Note: the PDK is modified. The flow below ran on IHP SG13G2 with a modified .lib file, in which the cells' delays, pin capacitances and power were randomly rescaled. The results are therefore not those of the original IHP SG13G2. The other PDK files (.lef, .gds, wire RC) are unchanged.

### src/rtl/divider_datapath_if.sv
// Strobe/status bundle between the divider control block (master) and the
// restoring-division datapath (slave).
interface divider_datapath_if #(
   parameter int N = 8
);
   // Strobes are single-cycle, level-sampled on the rising clock edge.
   // There is no back-pressure. Status flags are combinational from datapath registers.
   logic [N-1:0] Dividend;
   logic [N-1:0] Divisor;
   logic         Load;
   logic         LoadAcc;
   logic         ShiftIn;
   logic         LoadResult;
   logic         nBorrow;
   logic         nZ;
   logic [N-1:0] Quotient;
   logic [N-1:0] Remainder;
   logic         ResultValid;

   modport master (
      output Dividend, Divisor, Load, LoadAcc, ShiftIn, LoadResult,
      input  nBorrow, nZ, Quotient, Remainder, ResultValid
   );

   modport slave (
      input  Dividend, Divisor, Load, LoadAcc, ShiftIn, LoadResult,
      output nBorrow, nZ, Quotient, Remainder, ResultValid
   );
endinterface

### src/rtl/divider_datapath.sv
// Restoring-division datapath: divisor, partial remainder, quotient shifter and result registers.
// Optional scan chain through all registers when DIVIDER_DATAPATH_SCAN_EN is defined.
module divider_datapath #(
   parameter int N = 8
) (
   input  logic              Clock,
   input  logic              nReset,
   divider_datapath_if.slave dp
`ifdef DIVIDER_DATAPATH_SCAN_EN
   ,
   input  logic              Test,
   input  logic              SDI,
   output logic              SDO
`endif
);

   logic [N-1:0] r_b;
   logic [N-1:0] r_r;
   logic [N-1:0] r_q;
   logic [N-1:0] r_quo;
   logic [N-1:0] r_rem;
   logic         r_valid;

   logic [N:0]   w_s;
   logic         w_nborrow;
   logic [N-1:0] w_diff;
   logic [N-1:0] w_r_next;

   // Trial subtraction: the low N bits of S-B are all R ever keeps; the
   // borrow out is equivalent to the unsigned compare S < B.
   assign w_s       = {r_r, r_q[N-1]};
   assign w_nborrow = (w_s >= {1'b0, r_b});
   assign w_diff    = w_s[N-1:0] - r_b;
   assign w_r_next  = w_nborrow ? w_diff : w_s[N-1:0];

   assign dp.nBorrow     = w_nborrow;
   assign dp.nZ          = |r_b;
   assign dp.Quotient    = r_quo;
   assign dp.Remainder   = r_rem;
   assign dp.ResultValid = r_valid;

`ifdef DIVIDER_DATAPATH_SCAN_EN
   logic [5*N:0] w_chain;
   assign w_chain = {r_b, r_r, r_q, r_quo, r_rem, r_valid};
   assign SDO     = r_valid;
`endif

   always_ff @(posedge Clock) begin
      if (!nReset) begin
         r_b     <= '0;
         r_r     <= '0;
         r_q     <= '0;
         r_quo   <= '0;
         r_rem   <= '0;
         r_valid <= 1'b0;
      end
`ifdef DIVIDER_DATAPATH_SCAN_EN
      else if (Test) begin
         {r_b, r_r, r_q, r_quo, r_rem, r_valid} <= {SDI, w_chain[5*N:1]};
      end
`endif
      else if (dp.Load) begin
         r_b     <= dp.Divisor;
         r_q     <= dp.Dividend;
         r_r     <= '0;
         r_valid <= 1'b0;
      end else begin
         // Result capture sees pre-step Q/R when a step happens in the same cycle.
         if (dp.LoadResult) begin
            r_quo   <= r_q;
            r_rem   <= r_r;
            r_valid <= 1'b1;
         end
         if (dp.LoadAcc) begin
            r_r <= w_r_next;
            r_q <= {r_q[N-2:0], dp.ShiftIn};
         end
      end
   end

endmodule

### src/flat_wrapper.sv
// flat-port wrapper written by rule: the top's interface ports become plain ports
module divider_datapath_flat 
#(
   parameter int N = 8
)
  (Clock, nReset, dp_Dividend, dp_Divisor, dp_Load, dp_LoadAcc, dp_ShiftIn, dp_LoadResult, dp_nBorrow, dp_nZ, dp_Quotient, dp_Remainder, dp_ResultValid);
  divider_datapath_if #(.N(N)) dp_i ();
  input  logic Clock;
  input  logic nReset;
  input wire logic [$bits(dp_i.Dividend)-1:0] dp_Dividend;
  input wire logic [$bits(dp_i.Divisor)-1:0] dp_Divisor;
  input wire logic [$bits(dp_i.Load)-1:0] dp_Load;
  input wire logic [$bits(dp_i.LoadAcc)-1:0] dp_LoadAcc;
  input wire logic [$bits(dp_i.ShiftIn)-1:0] dp_ShiftIn;
  input wire logic [$bits(dp_i.LoadResult)-1:0] dp_LoadResult;
  output wire logic [$bits(dp_i.nBorrow)-1:0] dp_nBorrow;
  output wire logic [$bits(dp_i.nZ)-1:0] dp_nZ;
  output wire logic [$bits(dp_i.Quotient)-1:0] dp_Quotient;
  output wire logic [$bits(dp_i.Remainder)-1:0] dp_Remainder;
  output wire logic [$bits(dp_i.ResultValid)-1:0] dp_ResultValid;
  assign dp_i.Dividend = dp_Dividend;
  assign dp_i.Divisor = dp_Divisor;
  assign dp_i.Load = dp_Load;
  assign dp_i.LoadAcc = dp_LoadAcc;
  assign dp_i.ShiftIn = dp_ShiftIn;
  assign dp_i.LoadResult = dp_LoadResult;
  assign dp_nBorrow = dp_i.nBorrow;
  assign dp_nZ = dp_i.nZ;
  assign dp_Quotient = dp_i.Quotient;
  assign dp_Remainder = dp_i.Remainder;
  assign dp_ResultValid = dp_i.ResultValid;
  divider_datapath #(.N(N)) u_core (.Clock(Clock), .nReset(nReset), .dp(dp_i));
endmodule
### config.mk
export PLATFORM = ihp-sg13g2
export DESIGN_NAME = divider_datapath_flat
export DESIGN_NICKNAME = d
export VERILOG_FILES = /design/src/rtl/divider_datapath_if.sv /design/src/rtl/divider_datapath.sv /design/src/flat_wrapper.sv
export SDC_FILE = /design/constraint.sdc
export NUM_CORES = 1
export LEC_CHECK = 0
export BUFFER_PORTS_ARGS = -buffer_cell sg13g2_buf_2
export CORE_MARGIN = 25
export CORE_UTILIZATION = 51
export CTS_BUF_LIST = sg13g2_buf_8 sg13g2_buf_16
export DETAILED_ROUTE_END_ITERATION = 8
export LIB_FILES = /design/modified/sg13g2_stdcell_typ_1p20V_25C.lib
export PLACE_DENSITY = 0.74
export SETUP_SLACK_MARGIN = 0.05
export SKIP_CTS_REPAIR_TIMING = 1
export SYNTH_ARGS = -nofsm -noshare
export SYNTH_HDL_FRONTEND = slang
export SYNTH_SLANG_ARGS = --single-unit
export TNS_END_PERCENT = 1
### constraint.sdc
create_clock -name Clock -period 1.7 [get_ports Clock]
set_input_delay 0.085 -clock Clock [delete_from_list [all_inputs] [get_ports Clock]]
set_output_delay 0.085 -clock Clock [all_outputs]
set_load 0.05 [all_outputs]
### ihp-sg13g2_excerpts/config.mk
# From ihp-sg13g2/config.mk (excerpt)
# A value set with ?= is a default, which the design's own settings replace.
export DONT_USE_CELLS += \
sg13g2_lgcp_1 \
sg13g2_sighold \
sg13g2_slgcp_1 \
sg13g2_dfrbp_2
export MIN_ROUTING_LAYER    ?= Metal2
export MAX_ROUTING_LAYER    ?= Metal5
### ihp-sg13g2_excerpts/tech.lef
# From ihp-sg13g2/lef/sg13g2_tech.lef (excerpt)
LAYER Metal1
  TYPE ROUTING ;
  DIRECTION HORIZONTAL ;
  PITCH 0.42 ;
  WIDTH 0.16 ;
END Metal1
LAYER Metal2
  TYPE ROUTING ;
  DIRECTION VERTICAL ;
  PITCH 0.48 ;
  WIDTH 0.20 ;
END Metal2
LAYER Metal3
  TYPE ROUTING ;
  DIRECTION HORIZONTAL ;
  PITCH 0.42 ;
  WIDTH 0.20 ;
END Metal3
LAYER Metal4
  TYPE ROUTING ;
  DIRECTION VERTICAL ;
  PITCH 0.48 ;
  WIDTH 0.20 ;
END Metal4
LAYER Metal5
  TYPE ROUTING ;
  DIRECTION HORIZONTAL ;
  PITCH 0.42 ;
  WIDTH 0.20 ;
END Metal5
# From ihp-sg13g2/lef/sg13g2_stdcell.lef (excerpt)
SITE CoreSite
  CLASS CORE ;
  SIZE 0.48 BY 3.78 ;
END CoreSite
### ihp-sg13g2_excerpts/setRC.tcl
# From ihp-sg13g2/setRC.tcl (excerpt)
# Resistance in kohm and capacitance in pF, per um of wire. Final timing uses extracted values instead.
set_layer_rc -layer Metal2 -resistance 2.53519E-03 -capacitance 1.69121E-04
set_layer_rc -layer Metal3 -resistance 1.54329E-03 -capacitance 1.82832E-04
set_layer_rc -layer Metal4 -resistance 6.31424E-04 -capacitance 1.66454E-04
set_layer_rc -layer Metal5 -resistance 6.84051E-04 -capacitance 8.57431E-05
set_wire_rc -signal -resistance 2.07259E-03 -capacitance 1.73072E-04
set_wire_rc -clock -resistance 2.48603E-03 -capacitance 1.44812E-04
### ihp-sg13g2_excerpts/modified/cells.lib
/* modified .lib (not the original values) */
/* Excerpt of the modified library that the flow read. It holds, for a selection of cell families,
   the type with the most total area after synthesis (run 1). Some cells of the worst setup path
   after layout (run 1) are included. Delay tables are given for some arcs of that path, cut to the
   rows and columns near its slews and loads. Where several tables fit an arc's edges, the slowest
   sets its delay; tables that set no delay on this path are left out. The other tables are samples,
   cut to their first index points. Other cells, attributes and tables are omitted. */
/* /design/modified/sg13g2_stdcell_typ_1p20V_25C.lib (modified) */
library (sg13g2_stdcell_typ_1p20V_25C) {
  delay_model : table_lookup;
  capacitive_load_unit (1,pf);
  leakage_power_unit : "1pW";
  time_unit : "1ns";
  voltage_unit : "1V";
  input_threshold_pct_fall : 50;
  input_threshold_pct_rise : 50;
  nom_voltage : 1.2;
  output_threshold_pct_fall : 50;
  output_threshold_pct_rise : 50;
  slew_lower_threshold_pct_fall : 20;
  slew_lower_threshold_pct_rise : 20;
  slew_upper_threshold_pct_fall : 80;
  slew_upper_threshold_pct_rise : 80;
  power_lut_template (POWER_7x7ds1) {
    variable_1 : input_transition_time;
    variable_2 : total_output_net_capacitance;
  }
  lu_table_template (TIMING_DELAY_7x7ds1) {
    variable_1 : input_net_transition;
    variable_2 : total_output_net_capacitance;
  }
  power_lut_template (passive_POWER_7x1ds1) {
    variable_1 : input_transition_time;
  }
  cell (sg13g2_a21o_1) {
    area : 12.7008;
    pin (X) {
      direction : "output";
      function : "((A1*A2)+B1)";
      timing () {
        related_pin : "A2";
        timing_sense : positive_unate;
        timing_type : combinational;
        when : "!B1";
        cell_fall (TIMING_DELAY_7x7ds1) {
          index_1 ("0.0186, 0.0966");
          index_2 ("0.001, 0.0234, 0.039");
          values ( \
            "0.0794369, 0.130376, 0.158958", \
            "0.104125, 0.155584, 0.184117" \
          );
        }
      }
    }
    pin (A1) {
      direction : "input";
      capacitance : 0.00331545;
    }
    pin (A2) {
      direction : "input";
      capacitance : 0.00342495;
    }
    pin (B1) {
      direction : "input";
      capacitance : 0.00321059;
    }
  }
  cell (sg13g2_a21oi_1) {
    area : 9.072;
    cell_leakage_power : 200.335;
    pin (Y) {
      direction : "output";
      function : "!((A1*A2)+B1)";
    }
    pin (A1) {
      direction : "input";
      capacitance : 0.00367698;
    }
    pin (A2) {
      direction : "input";
      capacitance : 0.00372038;
    }
    pin (B1) {
      direction : "input";
      capacitance : 0.00351151;
    }
  }
  cell (sg13g2_and2_1) {
    area : 9.072;
    cell_leakage_power : 337.145;
    pin (X) {
      direction : "output";
      function : "(A*B)";
      timing () {
        related_pin : "A";
        timing_sense : positive_unate;
        timing_type : combinational;
        cell_rise (TIMING_DELAY_7x7ds1) {
          index_1 ("0.0186, 0.0966, 0.174");
          index_2 ("0.001, 0.0234");
          values ( \
            "0.0430934, 0.0878033", \
            "0.0640167, 0.109359", \
            "0.0777472, 0.123627" \
          );
        }
      }
      internal_power () {
        related_pin : "B";
        rise_power (POWER_7x7ds1) {
          index_1 ("0.0186, 0.0966, 0.174");
          index_2 ("0.001, 0.0234, 0.039");
          values ( \
            "0.00460884, 0.00484622, 0.00484761", \
            "0.00446344, 0.00467593, 0.00473275", \
            "0.00443695, 0.00461408, 0.00463458" \
          );
        }
      }
    }
    pin (A) {
      direction : "input";
      capacitance : 0.00373756;
    }
    pin (B) {
      direction : "input";
      capacitance : 0.0037281;
    }
  }
  cell (sg13g2_buf_1) {
    area : 7.2576;
    cell_leakage_power : 134.587;
    pin (X) {
      direction : "output";
      function : "A";
    }
    pin (A) {
      direction : "input";
      capacitance : 0.0027387;
    }
  }
  cell (sg13g2_buf_2) {
    area : 9.072;
    pin (X) {
      direction : "output";
      function : "A";
      timing () {
        related_pin : "A";
        timing_sense : positive_unate;
        timing_type : combinational;
        cell_rise (TIMING_DELAY_7x7ds1) {
          index_1 ("0.0186, 0.0966, 0.174");
          index_2 ("0.0468, 0.078");
          values ( \
            "0.103486, 0.139373", \
            "0.135073, 0.170921", \
            "0.156152, 0.192055" \
          );
        }
      }
    }
    pin (A) {
      direction : "input";
      capacitance : 0.0031693;
    }
  }
  cell (sg13g2_dfrbpq_1) {
    area : 48.9888;
    cell_leakage_power : 1041.45;
    pin (Q) {
      direction : "output";
      function : "IQ";
      timing () {
        related_pin : "CLK";
        timing_sense : non_unate;
        timing_type : rising_edge;
        cell_fall (TIMING_DELAY_7x7ds1) {
          index_1 ("0.0186, 0.0966");
          index_2 ("0.0234, 0.039, 0.0648");
          values ( \
            "0.169386, 0.197422, 0.243696", \
            "0.199951, 0.228098, 0.274348" \
          );
        }
      }
    }
    pin (CLK) {
      direction : "input";
      capacitance : 0.00376676;
      internal_power () {
        rise_power (passive_POWER_7x1ds1) {
          index_1 ("0.0186, 0.0966");
          values ( \
            "0.00607574, 0.00586328" \
          );
        }
      }
    }
    pin (D) {
      direction : "input";
      capacitance : 0.00193068;
    }
    pin (RESET_B) {
      direction : "input";
      capacitance : 0.00691786;
    }
    ff (IQ,IQN) {
      clear : "RESET_B'";
      clocked_on : "CLK";
      next_state : "D";
    }
  }
  cell (sg13g2_inv_1) {
    area : 5.4432;
    cell_leakage_power : 98.285;
    pin (Y) {
      direction : "output";
      function : "!(A)";
      timing () {
        related_pin : "A";
        timing_sense : negative_unate;
        timing_type : combinational;
        cell_rise (TIMING_DELAY_7x7ds1) {
          index_1 ("0.0186, 0.0966");
          index_2 ("0.001, 0.0234, 0.039");
          values ( \
            "0.0150122, 0.0619747, 0.09354", \
            "0.0290784, 0.0929867, 0.12581" \
          );
        }
      }
    }
    pin (A) {
      direction : "input";
      capacitance : 0.0041578;
    }
  }
  cell (sg13g2_mux2_1) {
    area : 18.144;
    cell_leakage_power : 394.142;
    pin (X) {
      direction : "output";
      function : "(!S*A0)+(S*A1)";
      timing () {
        related_pin : "A0";
        timing_sense : positive_unate;
        timing_type : combinational;
        cell_rise (TIMING_DELAY_7x7ds1) {
          index_1 ("0.0186, 0.0966");
          index_2 ("0.001, 0.0234, 0.039");
          values ( \
            "0.049768, 0.0942547, 0.122218", \
            "0.0721395, 0.116836, 0.14486" \
          );
        }
      }
      internal_power () {
        related_pin : "S";
        rise_power (POWER_7x7ds1) {
          index_1 ("0.0186, 0.0966");
          index_2 ("0.001, 0.0234");
          values ( \
            "0.00471992, 0.00491783", \
            "0.00467242, 0.0048603" \
          );
        }
      }
    }
    pin (A0) {
      direction : "input";
      capacitance : 0.00328105;
    }
    pin (A1) {
      direction : "input";
      capacitance : 0.00340384;
    }
    pin (S) {
      direction : "input";
      capacitance : 0.00595937;
    }
  }
  cell (sg13g2_nand2_1) {
    area : 7.2576;
    cell_leakage_power : 129.993;
    pin (Y) {
      direction : "output";
      function : "!(A*B)";
      timing () {
        related_pin : "A";
        timing_sense : negative_unate;
        timing_type : combinational;
        cell_rise (TIMING_DELAY_7x7ds1) {
          index_1 ("0.0186, 0.0966");
          index_2 ("0.001, 0.0234, 0.039");
          values ( \
            "0.0145395, 0.0555906, 0.0832614", \
            "0.0279716, 0.0828883, 0.111546" \
          );
        }
      }
    }
    pin (A) {
      direction : "input";
      capacitance : 0.00389601;
    }
    pin (B) {
      direction : "input";
      capacitance : 0.00402046;
    }
  }
  cell (sg13g2_nor2b_1) {
    area : 9.072;
    cell_leakage_power : 311.317;
    pin (Y) {
      direction : "output";
      function : "!(A+!B_N)";
      timing () {
        related_pin : "B_N";
        timing_sense : positive_unate;
        timing_type : combinational;
        cell_fall (TIMING_DELAY_7x7ds1) {
          index_1 ("0.0186, 0.0966, 0.174");
          index_2 ("0.001, 0.0234");
          values ( \
            "0.0660001, 0.126469", \
            "0.103403, 0.165194", \
            "0.12662, 0.189511" \
          );
        }
      }
    }
    pin (A) {
      direction : "input";
      capacitance : 0.00298195;
    }
    pin (B_N) {
      direction : "input";
      capacitance : 0.00231125;
    }
  }
  cell (sg13g2_nor3_1) {
    area : 9.072;
    pin (Y) {
      direction : "output";
      function : "!(A+B+C)";
      timing () {
        related_pin : "A";
        timing_sense : negative_unate;
        timing_type : combinational;
        cell_fall (TIMING_DELAY_7x7ds1) {
          index_1 ("0.174, 0.3294");
          index_2 ("0.001, 0.0234");
          values ( \
            "0.0867794, 0.181199", \
            "0.115184, 0.242695" \
          );
        }
      }
    }
    pin (A) {
      direction : "input";
      capacitance : 0.0030712;
    }
    pin (B) {
      direction : "input";
      capacitance : 0.00308271;
    }
    pin (C) {
      direction : "input";
      capacitance : 0.00295674;
    }
  }
  cell (sg13g2_o21ai_1) {
    area : 9.072;
    cell_leakage_power : 219.087;
    pin (Y) {
      direction : "output";
      function : "!((A1+A2)*B1)";
      timing () {
        related_pin : "A1";
        timing_sense : negative_unate;
        timing_type : combinational;
        cell_rise (TIMING_DELAY_7x7ds1) {
          index_1 ("0.0186, 0.0966");
          index_2 ("0.001, 0.0234, 0.039");
          values ( \
            "0.0601573, 0.201264, 0.297886", \
            "0.0858135, 0.230429, 0.327305" \
          );
        }
      }
    }
    pin (A1) {
      direction : "input";
      capacitance : 0.00448416;
    }
    pin (A2) {
      direction : "input";
      capacitance : 0.004443;
    }
    pin (B1) {
      direction : "input";
      capacitance : 0.00426881;
    }
  }
  cell (sg13g2_or2_2) {
    area : 10.8864;
    cell_leakage_power : 369.862;
    pin (X) {
      direction : "output";
      function : "(A+B)";
      timing () {
        related_pin : "A";
        timing_sense : positive_unate;
        timing_type : combinational;
        cell_rise (TIMING_DELAY_7x7ds1) {
          index_1 ("0.0186, 0.0966, 0.174");
          index_2 ("0.001, 0.0468");
          values ( \
            "0.0712378, 0.14786", \
            "0.115691, 0.193135", \
            "0.146057, 0.225795" \
          );
        }
      }
    }
    pin (A) {
      direction : "input";
      capacitance : 0.0037087;
    }
    pin (B) {
      direction : "input";
      capacitance : 0.00344828;
    }
  }
  cell (sg13g2_tiehi) {
    area : 7.2576;
    cell_leakage_power : 80.1312;
    pin (L_HI) {
      direction : "output";
      function : "1";
    }
  }
  cell (sg13g2_xnor2_1) {
    area : 14.5152;
    cell_leakage_power : 237.616;
    pin (Y) {
      direction : "output";
      function : "!(A^B)";
      timing () {
        related_pin : "A";
        timing_sense : non_unate;
        timing_type : combinational;
        cell_rise (TIMING_DELAY_7x7ds1) {
          index_1 ("0.0186, 0.0966, 0.174");
          index_2 ("0.001, 0.0234");
          values ( \
            "0.0495005, 0.169638", \
            "0.0745634, 0.198911", \
            "0.090133, 0.224194" \
          );
        }
      }
    }
    pin (A) {
      direction : "input";
      capacitance : 0.00618397;
    }
    pin (B) {
      direction : "input";
      capacitance : 0.00559714;
    }
  }
}
# results with the modified .lib
=== Cells and area after synthesis (run 1), for the excerpt's cell types ===
{| class="wikitable"
|+ Instances and area
! cell !! number !! area of all instances (um^2)
|-
| dfrbpq_1 || 41 || 2008.5
|-
| mux2_1 || 21 || 381.0
|-
| and2_1 || 32 || 290.3
|-
| o21ai_1 || 26 || 235.9
|-
| a21oi_1 || 21 || 190.5
|-
| nor2b_1 || 15 || 136.1
|-
| nand2_1 || 16 || 116.1
|-
| xnor2_1 || 8 || 116.1
|-
| buf_1 || 14 || 101.6
|-
| nor3_1 || 8 || 72.6
|-
| a21o_1 || 4 || 50.8
|-
| inv_1 || 8 || 43.5
|-
| or2_2 || 1 || 10.9
|-
| tiehi || 1 || 7.3
|-
| other types (15) || 31 || 362.9
|-
| total || 247 || 4124.1
|}

=== Slew, load and delay along the final worst setup path (run 1) ===
Extracted parasitics: loads include the wires, and delays are computed at the effective capacitance, not at the whole load.

* Path kind: reg2out
* Clock arrival at the launching flip-flop: 0.1466 ns

{| class="wikitable"
|+ Arc by arc
! cell !! timing arc !! transitions !! input wire delay (ns) !! slew at the input (ns) !! output load (pF) !! cell delay (ns)
|-
| dfrbpq_1 || CLK to Q || rise to fall || 0.0000 || 0.0264 || 0.0314 || 0.1866
|-
| nor2b_1 || B_N to Y || fall to fall || 0.0006 || 0.0826 || 0.0156 || 0.1367
|-
| nor4_1 || C to Y || fall to rise || 0.0001 || 0.0790 || 0.0094 || 0.2428
|-
| nor3_1 || A to Y || rise to fall || 0.0000 || 0.2457 || 0.0089 || 0.1387
|-
| a21o_1 || A2 to X || fall to fall || 0.0001 || 0.0934 || 0.0326 || 0.1712
|-
| nor2_2 || B to Y || fall to rise || 0.0003 || 0.0883 || 0.0277 || 0.1592
|-
| buf_2 || A to X || rise to rise || 0.0005 || 0.1482 || 0.0526 || 0.1553
|}

* Data arrival time: 1.3397 ns
* Data required time: 1.6150 ns
* Setup slack: 0.2753 ns

# results with the modified .lib
==> results.yml, run 1 <==
route:
  vias: 1722
  detail_route.iter0.violations: 113
  ant_nets: 0
  wire_per_inst_um: 19.76
  vias_per_cell: 5.006
  drt_wl_total_mm: 6.799
  route.metal4.wl_um: 112
  wl_metal3_mm: 3.188
  dr.pass1.iters: 4
  wl_metal2_mm: 3.495
  drc_errors: 0
sta:
  hold_viol_final: 0
  finalSetupTns_ps: 0
  drv_fanout: 0
  rsz0062_at_grt: "false"
  fmax_ghz: 0.7019
  setup_violations: 0
  post-route-period-util_pct: 83.80
  slew_headroom_pct: 84.10
  finClkSkew_ps: 3.793
  fin_crit_ps: 1425
  final-max-slew-violation-count: 0
  worst_pin_slew_ps: 398.6
place:
  dp_hpwl_mm: 5.348
  place.gp.congestion: 0.4895
  io_buffers: 40
worst_setup_path:
  reg2reg_setup_slack_ps: 360
  end_kind: "output port"
  worstPathRequired_ps: 1620
  crit_start: "u_core.r_r[4]$_SDFFE_PP0P_"
  critPathArrivalTime_ps: 1340
  worstPathMaxFanout: 7
  path_class: "register to output port"
  r2r_cells: 7
  r2r_start: "u_core.r_r[4]$_SDFFE_PP0P_"
  start_kind: "register"
  crit-reg2reg-capture: "u_core.r_r[5]$_SDFFE_PP0P_"
  cp-endpoint: "dp_nBorrow"
global_routing:
  grt_max_degree: 9
  gr-total-overflow: 0
  grt_usage_pct: 4.903
  grt_pass1_vias: 1712
  antenna_found_initial: 0
  grt_pass1_wl_mm: 10.49
power_and_ir_drop:
  p_clk_share_pct: 38.5
  p_leak_nw: 288.7
  peakVddDrop_uv: 5050
  seq_power_share_pct: 46.6
  intPower_w: 0.001136
  switching_share_pct: 31.06
  switchingPower_w: 0.0005121
  total_power_w: 0.001648
  power_frac_comb_pct: 14.9
  power.density_nw_per_um2: 326.7
cts:
  cts_buffer_depth: 2
  cts_sinks: 41
  cts_tree: "done"
  cts_inserted_buffers: 9
  clk_latency_ps: 150
  cts-root-buf: "buf_8"
  cts_max_level: 3
  clk_pin_slew_worst_paths_ps: 30
floorplan:
  die_width_um: 139.9
  start_util_pct: 53.13
  taps: 0
  fp.coreArea_um2: 7762
  top_level_ports: 41
  die-height_um: 139.9
  die-area_um2: 19580
  core.rowCount: 23
finish:
  antenna_cells: 0
  area_growth_pct: 22.35
  seq_area_um2: 2009
  multi_input_area_um2: 1963
  drive_gt1_share_pct: 17.15
  layout.nets: 361
  num-fill-cells: 417
logic_synthesis:
  synth_cell_types: 29
  synth.top_cell.area_share_pct: 48.70
  synth_cells: 247
  yosysSeqAreaShare_pct: 48.70
  synthTopCellsByArea: "dfrbpq_1, mux2_1, and2_1"
  synth_most_common_cell: "dfrbpq_1"
  ys_warn_count: 1
  ys.flop_type: "dfrbpq_1"
  syn_area_um2: 4124
  syn_avg_cell_area_um2: 16.70
  synth_common_cells: "dfrbpq_1, and2_1, o21ai_1"
  synth_seq_cells: 41
  synth_top_area_cell: "dfrbpq_1"
run:
  drv_cap: 0
hold_path:
  holdCritPathClass: "primary input to register"
outcome:
  status: "complete, no violations"
==> state kept, by name, summed over array words and instances (netlist names) <==
signal and flops:
u_core.r_r 8, u_core.dp.Remainder 8, u_core.dp.ResultValid 1, u_core.r_q 8
u_core.r_b 8, u_core.dp.Quotient 8
==> logic make-up (layout without fill, tap and decap cells) <==
logic type / count (synthesis) / in the layout / share of synthesized area (%)
AOI/OAI and AO/OA: 53 / 53 / 12.27
xor gates and xnor gates: 10 / 10 / 3.520
buffers and inverters: 22 / 79 / 3.520
DFF: 41 / 41 / 48.70
muxes: 21 / 21 / 9.239
other: 1 / 41 / 0.1760
and+or+nand+nor: 99 / 99 / 22.57
==> power by group through the flow <==
stage | sequential [W] | combinational [W] | clock, W
after floorplan | 0.000780 | 0.000177 | 0
after global placement | 0.000774 | 0.000242 | 0
after detailed placement | 0.000775 | 0.000244 | 0
after CTS | 0.000769 | 0.000245 | 0.000648
after global routing | 0.000774 | 0.000271 | 0.000690
final | 0.000769 | 0.000245 | 0.000634
==> placed cells by master (no fill, tap or decap), drive strengths merged, types with 5 or more instances in the layout <==
cell type,instances
buf,64
dfrbpq,41
tiehi,41
and2,32
o21ai,26
a21oi,22
mux2,21
nand2,16
nor2b,16
inv,15
nand2b,10
nor3,9
xnor2,8
nor4,5
==> critical path, cell delays in order, from the launching register on <==
cell and delay [ps]:
dfrbpq_1 190, nor2b_1 140, nor4_1 240, nor3_1 140
a21o_1 170, nor2_2 160, buf_2 160
==> area by class of cell <==
class | instances | area share (%)
timing repair buffer | 55 | 9.565
clock inverter | 7 | 0.7551
clock buffer | 9 | 4.207
multi-input combinational | 183 | 38.91
inverter | 8 | 0.8630
tie | 41 | 5.897
sequential | 41 | 39.81
==> how the worst min path moves through the flow <==
stage,startpoint,endpoint,depth (start not counted)
2_1_floorplan,dp_LoadResult,u_core.dp.ResultValid$_SDFFE_PP0P_,2
3_3_place_gp,nReset,u_core.dp.Quotient[3]$_SDFFE_PN0P_,2
3_5_place_dp,nReset,u_core.dp.Quotient[3]$_SDFFE_PN0P_,2
4_1_cts,nReset,u_core.dp.Quotient[3]$_SDFFE_PN0P_,2
5_1_grt,nReset,u_core.r_q[3]$_SDFFE_PN0P_,2
6_report,nReset,u_core.r_q[7]$_SDFFE_PN0P_,2
==> per-layer routing <==
layer   part of all wire (%)  vias up  global-route usage (%)
Metal5                 0.015        -                       0
Metal4                   1.6        2                       0
Metal3                    47       17                   8.442
Metal2                    51      687                   11.49
Metal1                     -     1016                       -
==> through the flow <==
| step | std cells | area (um2) | hold WS [ps] | setup slack, ps | util (%) |
|---|---|---|---|---|---|
| after floorplan | 287 | 4414 | 194.0 | 319.1 | - |
| after global placement | 328 | 4795 | 239.4 | 410.6 | 61.78 |
| after detailed placement | 328 | 4795 | 238.9 | 371.7 | 61.78 |
| after CTS | 344 | 5046 | 81.03 | 272.3 | 65.01 |
| after global routing | 344 | 5046 | 81.08 | 126.3 | 65.01 |
| final | 344 | 5046 | 87.40 | 275.3 | 65.01 |
Note: power is estimated with default switching activity, not from simulation.
==> run 2, diff against run 1 <==
--- a/config.mk
+++ b/config.mk
@@ -5,13 +5,14 @@
 export SDC_FILE = /design/constraint.sdc
 export NUM_CORES = 1
 export LEC_CHECK = 0
+export ABC_AREA = 1
 export BUFFER_PORTS_ARGS = -buffer_cell sg13g2_buf_2
 export CORE_MARGIN = 25
 export CORE_UTILIZATION = 51
 export CTS_BUF_LIST = sg13g2_buf_8 sg13g2_buf_16
 export DETAILED_ROUTE_END_ITERATION = 8
 export LIB_FILES = /design/modified/sg13g2_stdcell_typ_1p20V_25C.lib
-export PLACE_DENSITY = 0.74
+export PLACE_DENSITY = 0.77
 export SETUP_SLACK_MARGIN = 0.05
 export SKIP_CTS_REPAIR_TIMING = 1
 export SYNTH_ARGS = -nofsm -noshare
==> constraint.sdc (replaced) <==
create_clock -name Clock -period 1.25 [get_ports Clock]
set_input_delay 0.0625 -clock Clock [delete_from_list [all_inputs] [get_ports Clock]]
set_output_delay 0.0625 -clock Clock [all_outputs]
set_load 0.05 [all_outputs]
# results with the modified .lib
==> run 2 against run 1 <==
  * Synthesized area rose by 1.9%
  * Wire length is 15% higher
  * Sequential power grew 39%
  * Synthesized cell count rose by 23%
  * Sequential share of layout area is 0.69 points lower
  * Via count up 16%
  * Clock-buffer cell count stayed put
  * Die area is 1.2% higher
  * Register-to-register slack got worse by 220 ps
  * Non-clock buffer count increased by 3
  * Core utilization increased by 0.74 points
  * Critical path type unchanged
  * Critical endpoint unchanged
  * Largest power group unchanged
  * Highest routed layer is now Metal4
==> results.yml, run 2 <==
outcome:
  status: "complete, no violations"
cts:
  cts-root-buf: "buf_8"
  cts_inserted_buffers: 9
  clk_pin_slew_worst_paths_ps: 30
  clk_latency_ps: 150
  cts_max_level: 3
  cts_sinks: 41
  cts_tree: "done"
  cts_buffer_depth: 2
place:
  pre_cts_slack_ps: 137.2
  dp_hpwl_mm: 6.308
  numPlacedInstances: 390
  placed_area_um2: 4879
  io_buffers: 40
  place.gp.congestion: 0.5039
route:
  wl_metal2_mm: 4.474
  drt_wl_total_mm: 7.829
  dr.pass1.iters: 4
  wl_metal3_mm: 3.042
  detail_route.iter0.violations: 95
  ant_nets: 0
  vias_per_cell: 4.914
  wire_per_inst_um: 19.28
  vias: 1995
  drc_errors: 0
  route.metal4.wl_um: 312
sta:
  worst_pin_slew_ps: 386.1
  rsz0062_at_grt: "false"
  worst_slack_ps: 124.1
  finClkSkew_ps: 3.470
  final-max-slew-violation-count: 0
  setup_violations: 0
  slew_headroom_pct: 84.60
  fmax_ghz: 0.8881
  fin_crit_ps: 1126
  finalSetupTns_ps: 0
  drv_fanout: 0
  hold_viol_final: 0
  post-route-period-util_pct: 90.08
logic_synthesis:
  ys_warn_count: 1
  synthXorXnorAreaFrac_pct: 3.798
  synth-compound-area-share_pct: 8.416
  synth_most_common_cell: "inv_1"
  yosysSeqAreaShare_pct: 47.78
  synth_seq_cells: 41
  syn_area_um2: 4204
  synth_comb_area_leader: "simple AND/OR/NAND/NOR gates"
  synthSimpleGateAreaFrac_pct: 27.88
  synth_top_area_cell: "dfrbpq_1"
  synth_cell_types: 20
  syn_avg_cell_area_um2: 13.83
  synth_cells: 304
  synthTopCellsByArea: "dfrbpq_1, nand2_1, inv_1"
  synth_common_cells: "inv_1, nand2_1, dfrbpq_1"
  ys.flop_type: "dfrbpq_1"
  synth.top_cell.area_share_pct: 47.78
  synthMuxAreaShare_pct: 0
power_and_ir_drop:
  p_leak_nw: 282.0
  peakVddDrop_uv: 3452
  power.density_nw_per_um2: 470.2
worst_setup_path:
  cp_num_buf_inv: 3
  worstPathRequired_ps: 1190
  crit-reg2reg-capture: "u_core.r_r[3]$_SDFFE_PP0P_"
  cpPeakStageDelay_ps: 170
  end_kind: "output port"
  worstPathMaxFanout: 8
  reg2reg_setup_slack_ps: 140
  critPathArrivalTime_ps: 1060
  r2r_start: "u_core.r_r[0]$_SDFFE_PP0P_"
  r2r_cells: 19
  path_class: "register to output port"
  start_kind: "register"
  crit_chain: "inv_2 > nand2_2 > nand3_1 > nand2_2 > nand2_1 > nand2_2 > nand2_1 > nand2_2 > nand2_1 > nand2_2 > nand2_2 > nand3_1 > nand3_1 > nand2_2 > buf_4 > buf_8"
  cp_common_cell: "nand2_2"
  critPathTopFamily: "simple AND/OR/NAND/NOR gates"
  crit_slowest_cell: "dfrbpq_2"
finish:
  layout.nets: 423
  area_growth_pct: 22.70
  fin_cells: 406
  final_util_pct: 65.75
  antenna_cells: 0
  drive_gt1_share_pct: 17.00
  final_common_cell: "inv_1"
  fin_area_um2: 5158
  final_cell_mix: "inv_1, nand2_1, tiehi"
hold_path:
  holdCritPathClass: "primary input to register"
  min_to: "u_core.r_b[7]$_SDFFE_PN0P_"
  hp-start: "dp_Divisor[7]"
  hold_depth: 4
floorplan:
  top_level_ports: 41
  die-area_um2: 19820
  core.rowCount: 23
  start_util_pct: 53.58
  fp.coreArea_um2: 7845
  die-height_um: 140.8
  taps: 0
  die_width_um: 140.8
global_routing:
  gr-total-overflow: 0
  grt_max_degree: 9
  grt_usage_pct: 5.654
  antenna_found_initial: 0
  grt_pass1_wl_mm: 12.39
  grt_pass1_vias: 1983
run:
  drv_cap: 0
-- run 2: cell count changes after synthesis, moves of 9 or more --
cell | previous run | this run
inv_1 | 8 | 64
nand2_1 | 16 | 59
nand3_1 | 1 | 37
and2_1 | 32 | 0
a21oi_1 | 21 | 0
mux2_1 | 21 | 0
nor2b_1 | 15 | 0
a21o_1 | 4 | 15
nand2b_1 | 10 | 20
nand2_2 | 0 | 9
-- run 2: power breakdown --
| part | total [W] | switching, W | internal [W] |
|---|---|---|---|
| Combinational | 0.000488 | 0.000343 | 0.000144 |
| Sequential | 0.00107 | 0.0000395 | 0.00103 |
| Clock | 0.000867 | 0.000438 | 0.000429 |
| Total | 0.00243 | 0.000821 | 0.00160 |
-- run 2: cells by family (layout without fill, tap and decap cells) --
family | Yosys count | count (layout)
xor gates and xnor gates | 11 | 11
other | 1 | 41
and+or+nand+nor | 137 | 137
DFF | 41 | 41
AOI/OAI and AO/OA | 33 | 33
buffers and inverters | 81 | 143
-- run 2: how the worst max path moves through the flow --
stage	from	endpoint	slack (ps)	depth (start not counted)
detailed placement	u_core.r_r[0]$_SDFFE_PP0P_	u_core.r_r[2]$_SDFFE_PP0P_	140	19
CTS	u_core.r_r[0]$_SDFFE_PP0P_	dp_nBorrow	40	16
global route	u_core.r_r[0]$_SDFFE_PP0P_	dp_nBorrow	50	16
finish	u_core.r_r[0]$_SDFFE_PP0P_	dp_nBorrow	120	16
global placement	u_core.r_r[0]$_SDFFE_PP0P_	u_core.r_r[2]$_SDFFE_PP0P_	170	19
floorplan	u_core.r_b[1]$_SDFFE_PN0P_	u_core.r_r[1]$_SDFFE_PP0P_	190	20
-- run 2: layout make-up --
| class | count | area, um2 |
|---|---|---|
| Clock inverter | 7 | 38.10 |
| Timing Repair Buffer | 58 | 515.3 |
| Inverter | 69 | 391.9 |
| Fill cell | 426 | 2687 |
| Sequential cell | 41 | 2018 |
| Clock buffer | 9 | 212.3 |
| Multi-Input combinational cell | 181 | 1686 |
| Tie cell | 41 | 297.6 |
-- run 2: routing by layer --
layer / track usage, % / vias to the layer above / share of wire (%)
Metal5: 0 / - / 0
Metal4: 0 / 0 / 4.0
Metal3: 7.884 / 55 / 39
Metal2: 15.66 / 812 / 57
Metal1: - / 1128 / -
-- run 2: worst min-delay path, cell delays in order --
cell	delay (ps)
buf_2	50
nand2b_1	50
nand3_1	30
inv_1	20
-- run 2: per-stage QoR --
stage                     hold WS [ps]  total power (W)
after global routing             82.99         0.002566
after global placement           233.3         0.001539
after floorplan                  171.5         0.001433
after CTS                        78.05         0.002430
after detailed placement         235.2         0.001550
final                            87.34         0.002426
